[src/rtl/ej32_pkg.sv]
// Shared eJ32 types and constants used by the prefetch queue.
package ej32_pkg;

  typedef enum logic [1:0] {
    PFQ_IDLE,
    PFQ_RUN,
    PFQ_REDIR
  } pfq_state_t;

  localparam int PFQ_DEPTH = 4;
  localparam int PFQ_ASZ   = 17;

endpackage

[src/rtl/ej32_pfq_fifo.sv]
// Register-file FIFO for the prefetch queue: head/tail pointers, occupancy count,
// synchronous clear that takes priority over write and pop.
module ej32_pfq_fifo #(
  parameter int DEPTH = 4,
  parameter int W     = 25
) (
  input  logic                   clk,
  input  logic                   rst_n,
  input  logic                   clr,
  input  logic                   wr,
  input  logic [W-1:0]           wdata,
  input  logic                   rd,
  output logic                   vld,
  output logic [W-1:0]           rdata,
  output logic [$clog2(DEPTH):0] cnt
);

  localparam int AW = $clog2(DEPTH);
  localparam int CW = AW + 1;

  logic [W-1:0]  mem [DEPTH];
  logic [AW-1:0] head;
  logic [AW-1:0] tail;
  logic          do_rd;

  assign vld   = (cnt != '0);
  assign do_rd = rd & vld;
  assign rdata = mem[head];

  // Pointers wrap naturally because DEPTH is a power of two.
  always_ff @(posedge clk or negedge rst_n) begin
    if (!rst_n) begin
      head <= '0;
      tail <= '0;
      cnt  <= '0;
      for (int i = 0; i < DEPTH; i++) mem[i] <= '0;
    end else if (clr) begin
      head <= '0;
      tail <= '0;
      cnt  <= '0;
    end else begin
      if (wr) begin
        mem[tail] <= wdata;
        tail      <= tail + AW'(1);
      end
      if (do_rd) head <= head + AW'(1);
      case ({wr, do_rd})
        2'b10:   cnt <= cnt + CW'(1);
        2'b01:   cnt <= cnt - CW'(1);
        default: cnt <= cnt;
      endcase
    end
  end

endmodule

[src/rtl/ej32_pfq.sv]
// eJ32 instruction prefetch queue: sequential byte fetch into a small FIFO, flushed
// and redirected by the branching unit. Optional same-cycle bypass: EJ32_PFQ_BYPASS_EN.
module ej32_pfq
  import ej32_pkg::*;
#(
  parameter int ASZ   = PFQ_ASZ,
  parameter int DEPTH = PFQ_DEPTH
) (
  input  logic                   clk,
  input  logic                   rst_n,
  input  logic                   en,
  output logic                   mem_req_o,
  output logic [ASZ-1:0]         mem_addr_o,
  input  logic [7:0]             mem_data_i,
  input  logic                   flush,
  input  logic [ASZ-1:0]         flush_addr,
  input  logic                   deq,
  output logic                   q_vld_o,
  output logic [7:0]             q_data_o,
  output logic [ASZ-1:0]         q_pc_o,
  output logic [$clog2(DEPTH):0] q_cnt_o,
  output pfq_state_t             dbg_state
);

  localparam int CW = $clog2(DEPTH) + 1;

  pfq_state_t     state;
  pfq_state_t     state_nxt;
  logic [ASZ-1:0] f;
  logic [ASZ-1:0] ret_addr;
  logic           inflight;
  logic           kill;
  logic           issue;
  logic           ret;
  logic           fifo_wr;
  logic           fifo_rd;
  logic           fifo_vld;
  logic [ASZ+7:0] fifo_rdata;
  logic [CW-1:0]  fifo_cnt;
  logic [CW:0]    occ;

  // A flush only acts while the unit is enabled.
  assign kill  = flush & en;
  assign occ   = {1'b0, fifo_cnt} + {{CW{1'b0}}, inflight};
  assign issue = en & (state != PFQ_IDLE) & (occ < (CW+1)'(DEPTH));
  assign ret   = inflight & ~kill;

  always_comb begin
    state_nxt = state;
    unique case (state)
      PFQ_IDLE:  if (kill) state_nxt = PFQ_REDIR;
                 else if (en) state_nxt = PFQ_RUN;
      PFQ_RUN:   if (kill) state_nxt = PFQ_REDIR;
                 else if (!en && !inflight) state_nxt = PFQ_IDLE;
      PFQ_REDIR: if (kill) state_nxt = PFQ_REDIR;
                 else if (en) state_nxt = PFQ_RUN;
      default:   state_nxt = PFQ_IDLE;
    endcase
  end

  // A request issued in the flush cycle is never marked in flight, so its byte is dropped.
  always_ff @(posedge clk or negedge rst_n) begin
    if (!rst_n) begin
      state    <= PFQ_IDLE;
      f        <= '0;
      ret_addr <= '0;
      inflight <= 1'b0;
    end else begin
      state    <= state_nxt;
      inflight <= issue & ~kill;
      if (issue) ret_addr <= f;
      if (kill) f <= flush_addr;
      else if (issue) f <= f + ASZ'(1);
    end
  end

  assign fifo_rd = deq & ~kill;

`ifdef EJ32_PFQ_BYPASS_EN
  logic byp;
  assign byp      = ret & ~fifo_vld;
  assign fifo_wr  = ret & ~(byp & deq);
  assign q_vld_o  = fifo_vld | byp;
  assign q_data_o = byp ? mem_data_i : fifo_rdata[7:0];
  assign q_pc_o   = byp ? ret_addr : fifo_rdata[ASZ+7:8];
`else
  assign fifo_wr  = ret;
  assign q_vld_o  = fifo_vld;
  assign q_data_o = fifo_rdata[7:0];
  assign q_pc_o   = fifo_rdata[ASZ+7:8];
`endif

  ej32_pfq_fifo #(
    .DEPTH (DEPTH),
    .W     (ASZ + 8)
  ) u_fifo (
    .clk   (clk),
    .rst_n (rst_n),
    .clr   (kill),
    .wr    (fifo_wr),
    .wdata ({ret_addr, mem_data_i}),
    .rd    (fifo_rd),
    .vld   (fifo_vld),
    .rdata (fifo_rdata),
    .cnt   (fifo_cnt)
  );

  assign mem_req_o  = issue;
  assign mem_addr_o = f;
  assign q_cnt_o    = fifo_cnt;
  assign dbg_state  = state;

endmodule

[config.mk]
export PLATFORM = ihp-sg13g2
export DESIGN_NAME = ej32_pfq
export DESIGN_NICKNAME = d
export VERILOG_FILES = /design/src/rtl/ej32_pkg.sv /design/src/rtl/ej32_pfq_fifo.sv /design/src/rtl/ej32_pfq.sv
export SDC_FILE = /design/constraint.sdc
export NUM_CORES = 1
export LEC_CHECK = 0
export BUFFER_PORTS_ARGS = -buffer_cell sg13g2_buf_4
export CORE_MARGIN = 25
export CORE_UTILIZATION = 33
export DETAILED_ROUTE_END_ITERATION = 6
export PLACE_DENSITY_LB_ADDON = 0.08
export SETUP_SLACK_MARGIN = 0.2
export SLEW_MARGIN = 25
export SYNTH_ARGS = -nofsm -noshare
export SYNTH_HDL_FRONTEND = slang
export SYNTH_HIERARCHICAL = 1
export SYNTH_SLANG_ARGS = --single-unit
[constraint.sdc]
create_clock -name clk -period 1.75 [get_ports clk]
set_clock_uncertainty 0.15 [all_clocks]
set_input_delay 0.35 -clock clk [delete_from_list [all_inputs] [get_ports clk]]
set_output_delay 0.35 -clock clk [all_outputs]
set_load 0.01 [all_outputs]
# Yosys cells after proc, flatten, opt, wreduce, memory -nomap -nowiden
# Index checks and enable logic that the tools add are counted.
[totals]
output_inout_bits = 49
latchBits = 0
reg_bits = 144
ram_bits = 0
n_memories = 0
romBits = 0
in_bits = 30
elab_cells = 70
[classes]
n_eq_ne = 6
addsub = 6
mul = 0
div_mod_pow = 0
magnitude_cmp = 4
shift = 0
muxes = 19
n_reduce_logical = 14
bitwise_logic = 10
[ops]
columns = ["cell", "count"]
rows = [
  ["bitwise mux 100 bit", 1],
  ["2-to-1 mux 25 bit", 3],
  ["binary-select mux 25 bit (select 2 bit)", 1],
  ["demux 25 bit (select 2 bit)", 1],
  ["2-to-1 mux 17 bit", 2],
  ["adder 17 x 1 -> 17 bit (second input constant)", 1],
  ["2-to-1 mux 2 bit", 8],
  ["nonzero test 2 bit", 4],
  ["AND 1 bit", 7],
  [">= comparator 3 bit (second input constant)", 2],
  ["NOT 2 -> 3 bit", 2],
  ["case mux 3 bit (2 select lines)", 1],
  ["nonzero test 3 bit", 2],
  ["adder 2 x 1 -> 2 bit (second input constant)", 2],
  ["adder 3 x 1 -> 4 bit", 1],
  ["== test 2 x 1 -> 1 bit (second input constant)", 2],
  ["== test 2 bit (second input constant)", 2],
  ["less-than comparator 4 x 3 -> 1 bit (second input constant)", 1],
  ["case mux 2 bit (2 select lines)", 1],
  ["AND reduction 2 bit", 2],
  ["adder 3 x 1 -> 3 bit (second input constant)", 1],
  ["less-than comparator 3 x 1 -> 1 bit (second input constant)", 1],
  ["2-to-1 mux 3 bit", 1],
  ["inequality test 3 x 1 -> 1 bit (second input constant)", 1],
  ["7 further kinds", 9],
]

# Logic depth before layout (Yosys ltp)
# Gate-level depths: netlist (run 1).
[logic_depth]
ltp_word = 7
mapped_depth = 9
mapped_depth_nobuf = 6

# By module
# The synthesis (run 1) kept the hierarchy.
[by_module_without_submodules]
columns = ["mod", "cells_per_inst", "area_each_um2", "seq_area_each_um2", "n_inst"]
rows = [
  ["ej32_pfq_fifo", 286, 8710.9, 5241.8, 1],
  ["ej32_pfq", 158, 3218.7, 1812.6, 1],
]

# Worst setup path before layout (run 1)
# OpenSTA, ideal clock, no wires.
[synth_path]
kind = "input to register"
from = "in flush"
to = "reg u_fifo/mem[58] (netlist bit)"
setup_time_ns = 0.122
slack_ns = 0.067
path_stages = 9
arrival_time_ns = 1.411
n_path_buf = 4
required_ns = 1.478
path_cell_list = "nand2_1 > buf_4 > buf_4 > inv_1 > buf_8 > nand2b_2 > nor3_2 > buf_8 > mux2_1"
[synth_between]
elab_chain_len = 4
[synth_rtl]
columns = ["element", "line_no", "source"]
rows = [
  ["start: declaration", "ej32_pfq.sv:15", "input logic flush,"],
  ["AND 1 bit *", "ej32_pfq.sv:43", "assign kill = flush & en;"],
  ["named net kill", "ej32_pfq.sv:32", "logic kill;"],
  ["NOT 1 bit (no line) *", "n/a", ""],
  ["AND 1 bit", "ej32_pfq.sv:46", "assign ret = inflight & ~kill;"],
  ["AND reduction 2 bit (no line) *", "n/a", ""],
  ["end signal: indexed assignment", "ej32_pfq_fifo.sv:43", "mem[tail] <= wdata;"],
  ["end: declaration", "ej32_pfq_fifo.sv:21", "logic [W-1:0] mem [DEPTH];"],
]
# Mark *: on every way through the listed nets, which the timed path passes. The rest lies on a longest branch.
# A chain may end at the register's enable or synchronous reset.

# Worst setup path after layout (run 1)
[layout_path]
from = "reg u_fifo.head[0]"
to = "out q_pc_o[1]"
[layout_between]
elab_chain_len = 4
[layout_rtl]
columns = ["element", "line_no", "source"]
rows = [
  ["start: declaration", "ej32_pfq_fifo.sv:22", "logic [AW-1:0] head;"],
  ["start signal: assignment", "ej32_pfq_fifo.sv:46", "if (do_rd) head <= head + AW'(1);"],
  ["NOT 2 -> 3 bit (implied by the code)", "ej32_pfq_fifo.sv:28", "assign rdata = mem[head];"],
  ["binary-select mux 25 bit (select 2 bit)", "ej32_pfq_fifo.sv:28", ""],
  ["2-to-1 mux 25 bit (implied by the code) (2 in a row)", "ej32_pfq_fifo.sv:28", ""],
  ["end: declaration", "ej32_pfq.sv:20", "output logic [ASZ-1:0] q_pc_o,"],
]
# No other way between the ends. The select of a mux whose other input is x is not followed.

==> results.toml, run 1 <==
[grt]
grt-ovfl-total = 0
grt_pass1_vias = 4831
grt_max_degree = 17
grtUsageTotal_pct = 5.67
grt_pass1_wl_um = 36800
antenna_found_initial = 0

[layout]
finalInstanceArea_um2 = 15400
final_common_cell = "dfrbpq_1"
n_antenna_cell = 0
syn_to_final_growth_pct = 29.5
drive_above_1_share_pct = 29.2
layout.nets = 673
fill_cells = 1995
final_cell_mix = "dfrbpq_1, mux2_1, buf_4, buf_1, buf_8"

[worst_setup_path]
rr_worst_depth = 6
cp_max_fo = 5
critical_path_arrival_ns = 1.09
reg2reg_slack_ns = 0.31
crit_path_end_kind = "output pin"
reg2reg_to = "mem_addr_o[16]"
crit_type = "reg2out"
worstPathRequired_ns = 1.25
worstReg2RegStart = "mem_addr_o[3]"
start_kind = "register"

[drt]
wl_per_cell_um = 36.8
antenna_left = 0
wl_um = 24200
remaining_drc_errors = 0
num_vias = 4229
vias_per_cell = 6.44
drt_iter0_markers = 209
drt-pass1-iter-count = 4

[logic_synthesis]
synthCells = 444
syn_nets = 474
netlist.area_leader.share_pct = 59.1
muxShareOfSynthArea_pct = 25.8
ys_warn_count = 4
synthTopCellsByArea = "dfrbpq_1, mux2_1, mux4_1"
synth-seq-area-share_pct = 59.1
synth-seq-cells = 144
synth-compound-area-share_pct = 2.05
syn_area_per_cell_um2 = 26.9
ys.flop_type = "dfrbpq_1"
yosys.area.top_type = "dfrbpq_1"
syn_area_um2 = 11900
synthSimpleGateAreaFrac_pct = 6.65
synth_xor_area_share_pct = 2.80
synth_comb_area_leader = "multiplexers"
ys_types = 35

[pwr]
vdd_drop_max_uv = 6750
p_per_area_nw_per_um2 = 877
p_leak_nw = 1360

[clock_tree]
h-tree-depth = 5
cts_root_buf = "buf_8"
clk_latency_ns = 0.37
cts_sinks = 144
clk_pin_slew_ns = 0.03
cts_tree = "built"
cts_buffers = 49
cts.path.max_buffers = 3

[sta]
final-hold-violation-count = 0
drv_slew = 0
setup_violations = 0
rsz0062_at_grt = "yes"
maxSlewHeadroom_pct = 86.9
fin_tns_setup_ns = 0
worst_pin_slew_ns = 0.328
fin_crit_sh_pct = 90.7
drv_fanout = 1
fmax_mhz = 630
period_minus_slack_ns = 1.59

[floorplanning]
fp-row-count = 49
start_util_pct = 34.0
die_w_um = 240
fp.dieH_um = 240
taps = 0
dieArea_um2 = 57700
io_pins = 79
coreArea_um2 = 35100

[placed_design]
dp_hpwl_um = 17200
post_dp_cell_area_um2 = 13400
place.port_buffers = 78
gp_congestion = 0.506

[outcome]
violations = "fanout limit"
status = "finished, violations left"

[worst_hold_path]
min_from = "flush_addr[1]"
whs_path_depth = 3
hold_path_class = "in2reg"
hold-path-endpoint = "mem_addr_o[1]"

[run]
maxCapViolations = 0
[worst max-delay path by stage]
stage / from / end / depth (start not counted)
floorplan: en / u_fifo/mem[58] / 9
global route: u_fifo/head[0] / q_pc_o[11] / 4
detailed placement: en / u_fifo/mem[82] / 7
CTS: u_fifo/head[0] / q_pc_o[6] / 4
global placement: en / u_fifo/mem[87] / 7
finish: u_fifo/head[0] / q_pc_o[1] / 4
[where the power goes]
part           switching [mW]  internal [mW]
sequential              0.589           6.11
combinational           0.984           1.92
clock                    1.21           2.74
[per-layer routing]
metal / part of all wire, % / GRT usage (%) / vias up / routed length, um
Metal4: 0.81 / 0 / 0 / 196
Metal5: 0 / 0 / - / 0
Metal2: 51 / 13.0 / 2018 / 12400
Metal3: 48 / 9.93 / 40 / 11600
Metal1: - / - / 2171 / -
[cell usage after synthesis (all sizes together), types with 4 or more instances]
cell type and count:
mux4 25, nor3 5, xor2 11, inv 5
nand4 5, mux2 116, dfrbpq 144, nor2 27
nor2b 4, nand3 9, nand2b 5, a21oi 22
xnor2 12, nand2 7, nor4 5, and2 4
buf 25
[cell type report]
| type | instances | area (um2) | share of cell area, % |
|---|---|---|---|
| timing repair buffer | 173 | 2300 | 14.9 |
| inverter | 5 | 39.9 | 0.258 |
| clock inverter | 16 | 87.1 | 0.564 |
| multi-input combinational | 270 | 4450 | 28.8 |
| sequential | 144 | 7070 | 45.8 |
| clock buffer | 49 | 1500 | 9.74 |
[cells by family after synthesis]
kind of cell	count (synthesis)
AO/OA/AOI/OAI	26
buffers and inverters	30
XOR/XNOR	23
AND/OR/NAND/NOR	80
flip-flops	144
multiplexers	141
[worst max-delay path, cell delays in order, from the launching register on]
cell	delay (ns)
dfrbpq_2	0.19
buf_8	0.09
buf_1	0.09
mux4_1	0.25
buf_4	0.09
[what timing repair did]
action                     4_1_cts  5_1_grt
hold endpoints to repair         7        5
hold buffers                     7        3
resized for setup               18        7
pin swaps                        1        3
setup endpoints to repair       27       26
setup buffers                    4       14
[registers in the layout (all words and copies together) (netlist names)]
| signal | count |
|---|---|
| u_fifo/tail | 2 |
| ret_addr | 17 |
| u_fifo/cnt | 3 |
| dbg_state | 2 |
| u_fifo/mem | 100 |
| inflight | 1 |
| u_fifo/head | 2 |
| mem_addr_o | 17 |
[through the flow]
stage / instances / util (%) / total power [mW] / hold slack, ns / worst slack, ns
finish: 657 / 44.0 / 13.5 / 0.0179 / 0.163
global route: 657 / 44.0 / 14.1 / 0.00106 / 0.0856
CTS: 640 / 43.3 / 13.6 / 0.00201 / 0.108
detailed placement: 564 / 38.0 / 9.51 / 0.159 / 0.0769
global placement: 564 / 38.0 / 9.48 / 0.158 / 0.0669
floorplan: 444 / - / 8.16 / 0.149 / 0.154
Power figures use the tool's default switching activity.
==> run 2, diff against run 1 <==
Clock period 1.75 ns to 1.7 ns, I/O delays scaled along.
==> results.toml, run 2 (same netlist as run 1, synthesis figures left out) <==
[outcome]
status = "finished, violations left"
violations = "fanout limit"

[sta]
rsz0062_at_grt = "yes"
final.setup.worst_slack_ns = 0.121
final-hold-violation-count = 0
fin_crit_sh_pct = 92.9
fin_tns_setup_ns = 0
maxSlewHeadroom_pct = 89.1
setup_violations = 0
worst_pin_slew_ns = 0.274
period_minus_slack_ns = 1.58
fmax_mhz = 633
holdWs_ns = 0.00888
drv_slew = 0
drv_fanout = 1

[layout]
n_antenna_cell = 0
final_cell_mix = "dfrbpq_1, mux2_1, buf_4, buf_1, buf_8"
layout.nets = 683
drive_above_1_share_pct = 29.2
largest-register = "u_fifo/mem"
syn_to_final_growth_pct = 30.9
largest_reg_flops = 100
final_common_cell = "dfrbpq_1"
final_core_util_pct = 44.5
multiInputGateArea_um2 = 4450
fill_cells = 1986
instances_no_fill = 667
finalInstanceArea_um2 = 15600
register_area_um2 = 7070

[grt]
grtUsageTotal_pct = 5.49
grt_max_degree = 17
grt_pass1_vias = 4668
grt-ovfl-total = 0
antenna_found_initial = 0
grt_pass1_wl_um = 35600

[floorplanning]
fp-row-count = 49
start_util_pct = 34.0
die_w_um = 240
taps = 0
io_pins = 79
dieArea_um2 = 57700
coreArea_um2 = 35100
fp.dieH_um = 240

[clock_tree]
cts_root_buf = "buf_8"
h-tree-depth = 5
cts_sinks = 144
cts.path.max_buffers = 3
clk_pin_slew_ns = 0.03
clk_latency_ns = 0.37
cts_tree = "built"
cts_buffers = 49

[drt]
wl_per_cell_um = 34.9
num_vias = 4156
vias_per_cell = 6.23
antenna_left = 0
drt_iter0_markers = 129
remaining_drc_errors = 0
wl_um = 23300
drt-pass1-iter-count = 4

[placed_design]
place.port_buffers = 78
post_dp_cell_area_um2 = 13400
gp_congestion = 0.516
dp.cells = 571
dp_hpwl_um = 17100
pre_cts_ws_ns = 0.0660

[worst_hold_path]
hold_path_class = "in2reg"
whs_path_depth = 3

[pwr]
vdd_drop_max_uv = 11900
p_leak_nw = 1360
p_per_area_nw_per_um2 = 891
design_power_total_mw = 13.9

[worst_setup_path]
start_kind = "register"
cp_max_fo = 5
worstPathRequired_ns = 1.21
crit_path_end_kind = "output pin"
crit_type = "reg2out"
rr_worst_depth = 6
critical_path_arrival_ns = 1.09

[run]
maxCapViolations = 0
-- run 2: changes by cell type in the layout (fill, tap and decap cells not counted), sizes merged --
cell         previous run  this run
buf                   212       218
dlygate4sd3            10        14
-- run 2: area by class of cell --
class / count / area share, %
Sequential cell: 144 / 45.3
Multi-Input combinational cell: 270 / 28.5
Timing Repair Buffer: 183 / 15.8
Clock buffer: 49 / 9.63
Clock inverter: 16 / 0.558
Inverter: 5 / 0.256
-- run 2: power by group --
part	switching [mW]	total [mW]	internal, mW
registers	0.576	6.86	6.29
logic	1.01	3.02	2.01
clock network	1.21	4.03	2.81
-- run 2: worst max-delay path: stages (launching register included) --
cell and delay, ns:
dfrbpq_2 0.21, buf_8 0.10, buf_16 0.08, mux4_1 0.24
buf_4 0.10
-- run 2: timing repair --
action,4_1_cts,5_1_grt
resized for setup,27,6
hold endpoints to repair,17,4
hold buffers,10,4
cloned,0,0
setup buffers,6,11
pin swaps,2,3
setup endpoints to repair,27,26
-- run 2: path summary, 6_finish.rpt --
path | start | endpoint | slack (ns)
min in group asynchronous | rst_n | u_fifo/mem[39] | 0.17
max reg2reg | mem_addr_o[3] | mem_addr_o[15] | 0.30
max | u_fifo/head[0] | q_pc_o[9] | 0.12
min | flush_addr[2] | mem_addr_o[2] | 0.009
max in group asynchronous | rst_n | u_fifo/mem[36] | 0.89
min reg2reg | dbg_state[0] | dbg_state[0] | 0.15
-- run 2: routing by layer --
metal | track usage [%] | routed length [um]
Metal2 | 12.9 | 12300
Metal3 | 9.40 | 11000
Metal4 | 0 | 26
Metal5 | 0 | 0
==> run 3, diff against run 2 <==
Clock period 1.7 ns to 1.94 ns, I/O delays scaled along.
==> results.toml, run 3 (same netlist as run 1, synthesis figures left out) <==
[clock_tree]
cts_tree = "built"
cts_sinks = 144
clk_pin_slew_ns = 0.03
cts.path.max_buffers = 3
cts_buffers = 49
h-tree-depth = 5
cts_root_buf = "buf_8"
clk_latency_ns = 0.37

[grt]
antenna_found_initial = 0
grt_max_degree = 17
grt_pass1_wl_um = 34500
grt-ovfl-total = 0
grt_pass1_vias = 4635
grtUsageTotal_pct = 5.35

[sta]
final-hold-violation-count = 0
worst_pin_slew_ns = 0.374
maxSlewHeadroom_pct = 85.1
period_minus_slack_ns = 1.66
fin_tns_setup_ns = 0
final.setup.worst_slack_ns = 0.282
fin_crit_sh_pct = 85.5
rsz0062_at_grt = "yes"
drv_fanout = 1
drv_slew = 0
setup_violations = 0
fmax_mhz = 603

[drt]
antenna_left = 0
remaining_drc_errors = 0
wl_um = 22600
drt-pass1-iter-count = 4
num_vias = 4040
drt_iter0_markers = 100
vias_per_cell = 6.35
wl_per_cell_um = 35.5

[pwr]
p_leak_nw = 1390
p_per_area_nw_per_um2 = 805
vdd_drop_max_uv = 5010

[worst_setup_path]
crit_path_end_kind = "output pin"
rr_worst_depth = 5
cp_max_fo = 8
worstPathRequired_ns = 1.40
critical_path_arrival_ns = 1.12
reg2reg_slack_ns = 0.39
start_kind = "register"
reg2reg_to = "mem_addr_o[16]"
crit_type = "reg2out"
worstReg2RegStart = "mem_addr_o[2]"
startpoint = "u_fifo/head[0]"

[floorplanning]
start_util_pct = 34.0
io_pins = 79
dieArea_um2 = 57700
fp.dieH_um = 240
die_w_um = 240
coreArea_um2 = 35100
taps = 0
fp-row-count = 49

[layout]
drive_above_1_share_pct = 27.5
final_cell_mix = "dfrbpq_1, mux2_1, buf_4, buf_1, buf_8"
fill_cells = 2022
largest_reg_flops = 100
n_antenna_cell = 0
syn_to_final_growth_pct = 24.7
layout.nets = 652
finalInstanceArea_um2 = 14900
largest-register = "u_fifo/mem"
final_common_cell = "dfrbpq_1"

[placed_design]
post_dp_cell_area_um2 = 13200
pre_cts_ws_ns = 0.252
gp_congestion = 0.514
dp_hpwl_um = 16700
place.port_buffers = 78

[outcome]
violations = "fanout limit"
status = "finished, violations left"

[run]
maxCapViolations = 0

[worst_hold_path]
hold-path-endpoint = "mem_addr_o[12]"
hold_path_class = "in2reg"
whs_path_depth = 3
min_from = "flush_addr[12]"
==> run 3: cell types whose count changed in the layout (fill, tap and decap cells not counted) <==
cell | before | now
dlygate4sd3_1 | 14 | 0
buf_8 | 45 | 35
dfrbpq_1 | 137 | 144
dfrbpq_2 | 7 | 0
buf_1 | 55 | 49
buf_16 | 21 | 16
buf_2 | 15 | 20
buf_4 | 82 | 81
inv_1 | 20 | 21
inv_8 | 1 | 0
nand2_1 | 6 | 7
nand2_2 | 1 | 0
==> run 3: how the worst max path moves through the flow <==
stage	endpoint	slack, ns	cells after the start
floorplan	u_fifo/mem[58]	0.22	9
finish	q_pc_o[10]	0.28	4
global placement	u_fifo/mem[20]	0.27	7
CTS	q_pc_o[0]	0.17	3
global route	q_pc_o[0]	0.19	3
detailed placement	u_fifo/mem[19]	0.25	7
==> run 3: worst max-delay path, stage by stage (launching register included) <==
cell	delay (ns)
dfrbpq_1	0.21
buf_8	0.11
buf_1	0.10
mux4_1	0.25
buf_4	0.09
==> run 3: cell type report <==
cell class / count / area (um2) / area share, %
clock inverters: 16 / 87.1 / 0.585
repair buffers: 152 / 1760 / 11.8
multi-input cells: 270 / 4450 / 29.9
clock buffers: 49 / 1500 / 10.1
inverters: 5 / 27.2 / 0.183
flip-flops and latches: 144 / 7050 / 47.4
==> run 3: repair_timing <==
| item | in CTS | in global routing |
|---|---|---|
| gates resized for setup | 3 | 9 |
| setup endpoints to repair | 15 | 18 |
| pin swaps | 0 | 1 |
| hold buffers | 0 | 0 |
| setup buffers | 0 | 6 |
==> run 3: metal layers <==
metal / vias to the layer above / part of all wire [%] / routed length, um / global-route usage (%)
Metal2: 1902 / 49 / 11100 / 11.7
Metal1: 2134 / - / - / -
Metal5: - / 0 / 0 / 0
Metal3: 4 / 51 / 11500 / 9.84
Metal4: 0 / 0.044 / 10 / 0
==> run 3: through the flow <==
step	cells	utilization (%)	power (mW)	hold WS, ns
3_3_place_gp	565	37.6	8.51	0.158
3_5_place_dp	565	37.6	8.53	0.159
2_1_floorplan	444	-	7.35	0.149
4_1_cts	630	42.2	12.1	0.0251
5_1_grt	636	42.4	12.5	0.0159
6_report	636	42.4	12.0	0.0435
==> run 3: report_power, final <==
part	switching [mW]	internal [mW]	total, mW
combinational	0.826	1.60	2.42
clock	1.07	2.47	3.53
sequential	0.514	5.50	6.02
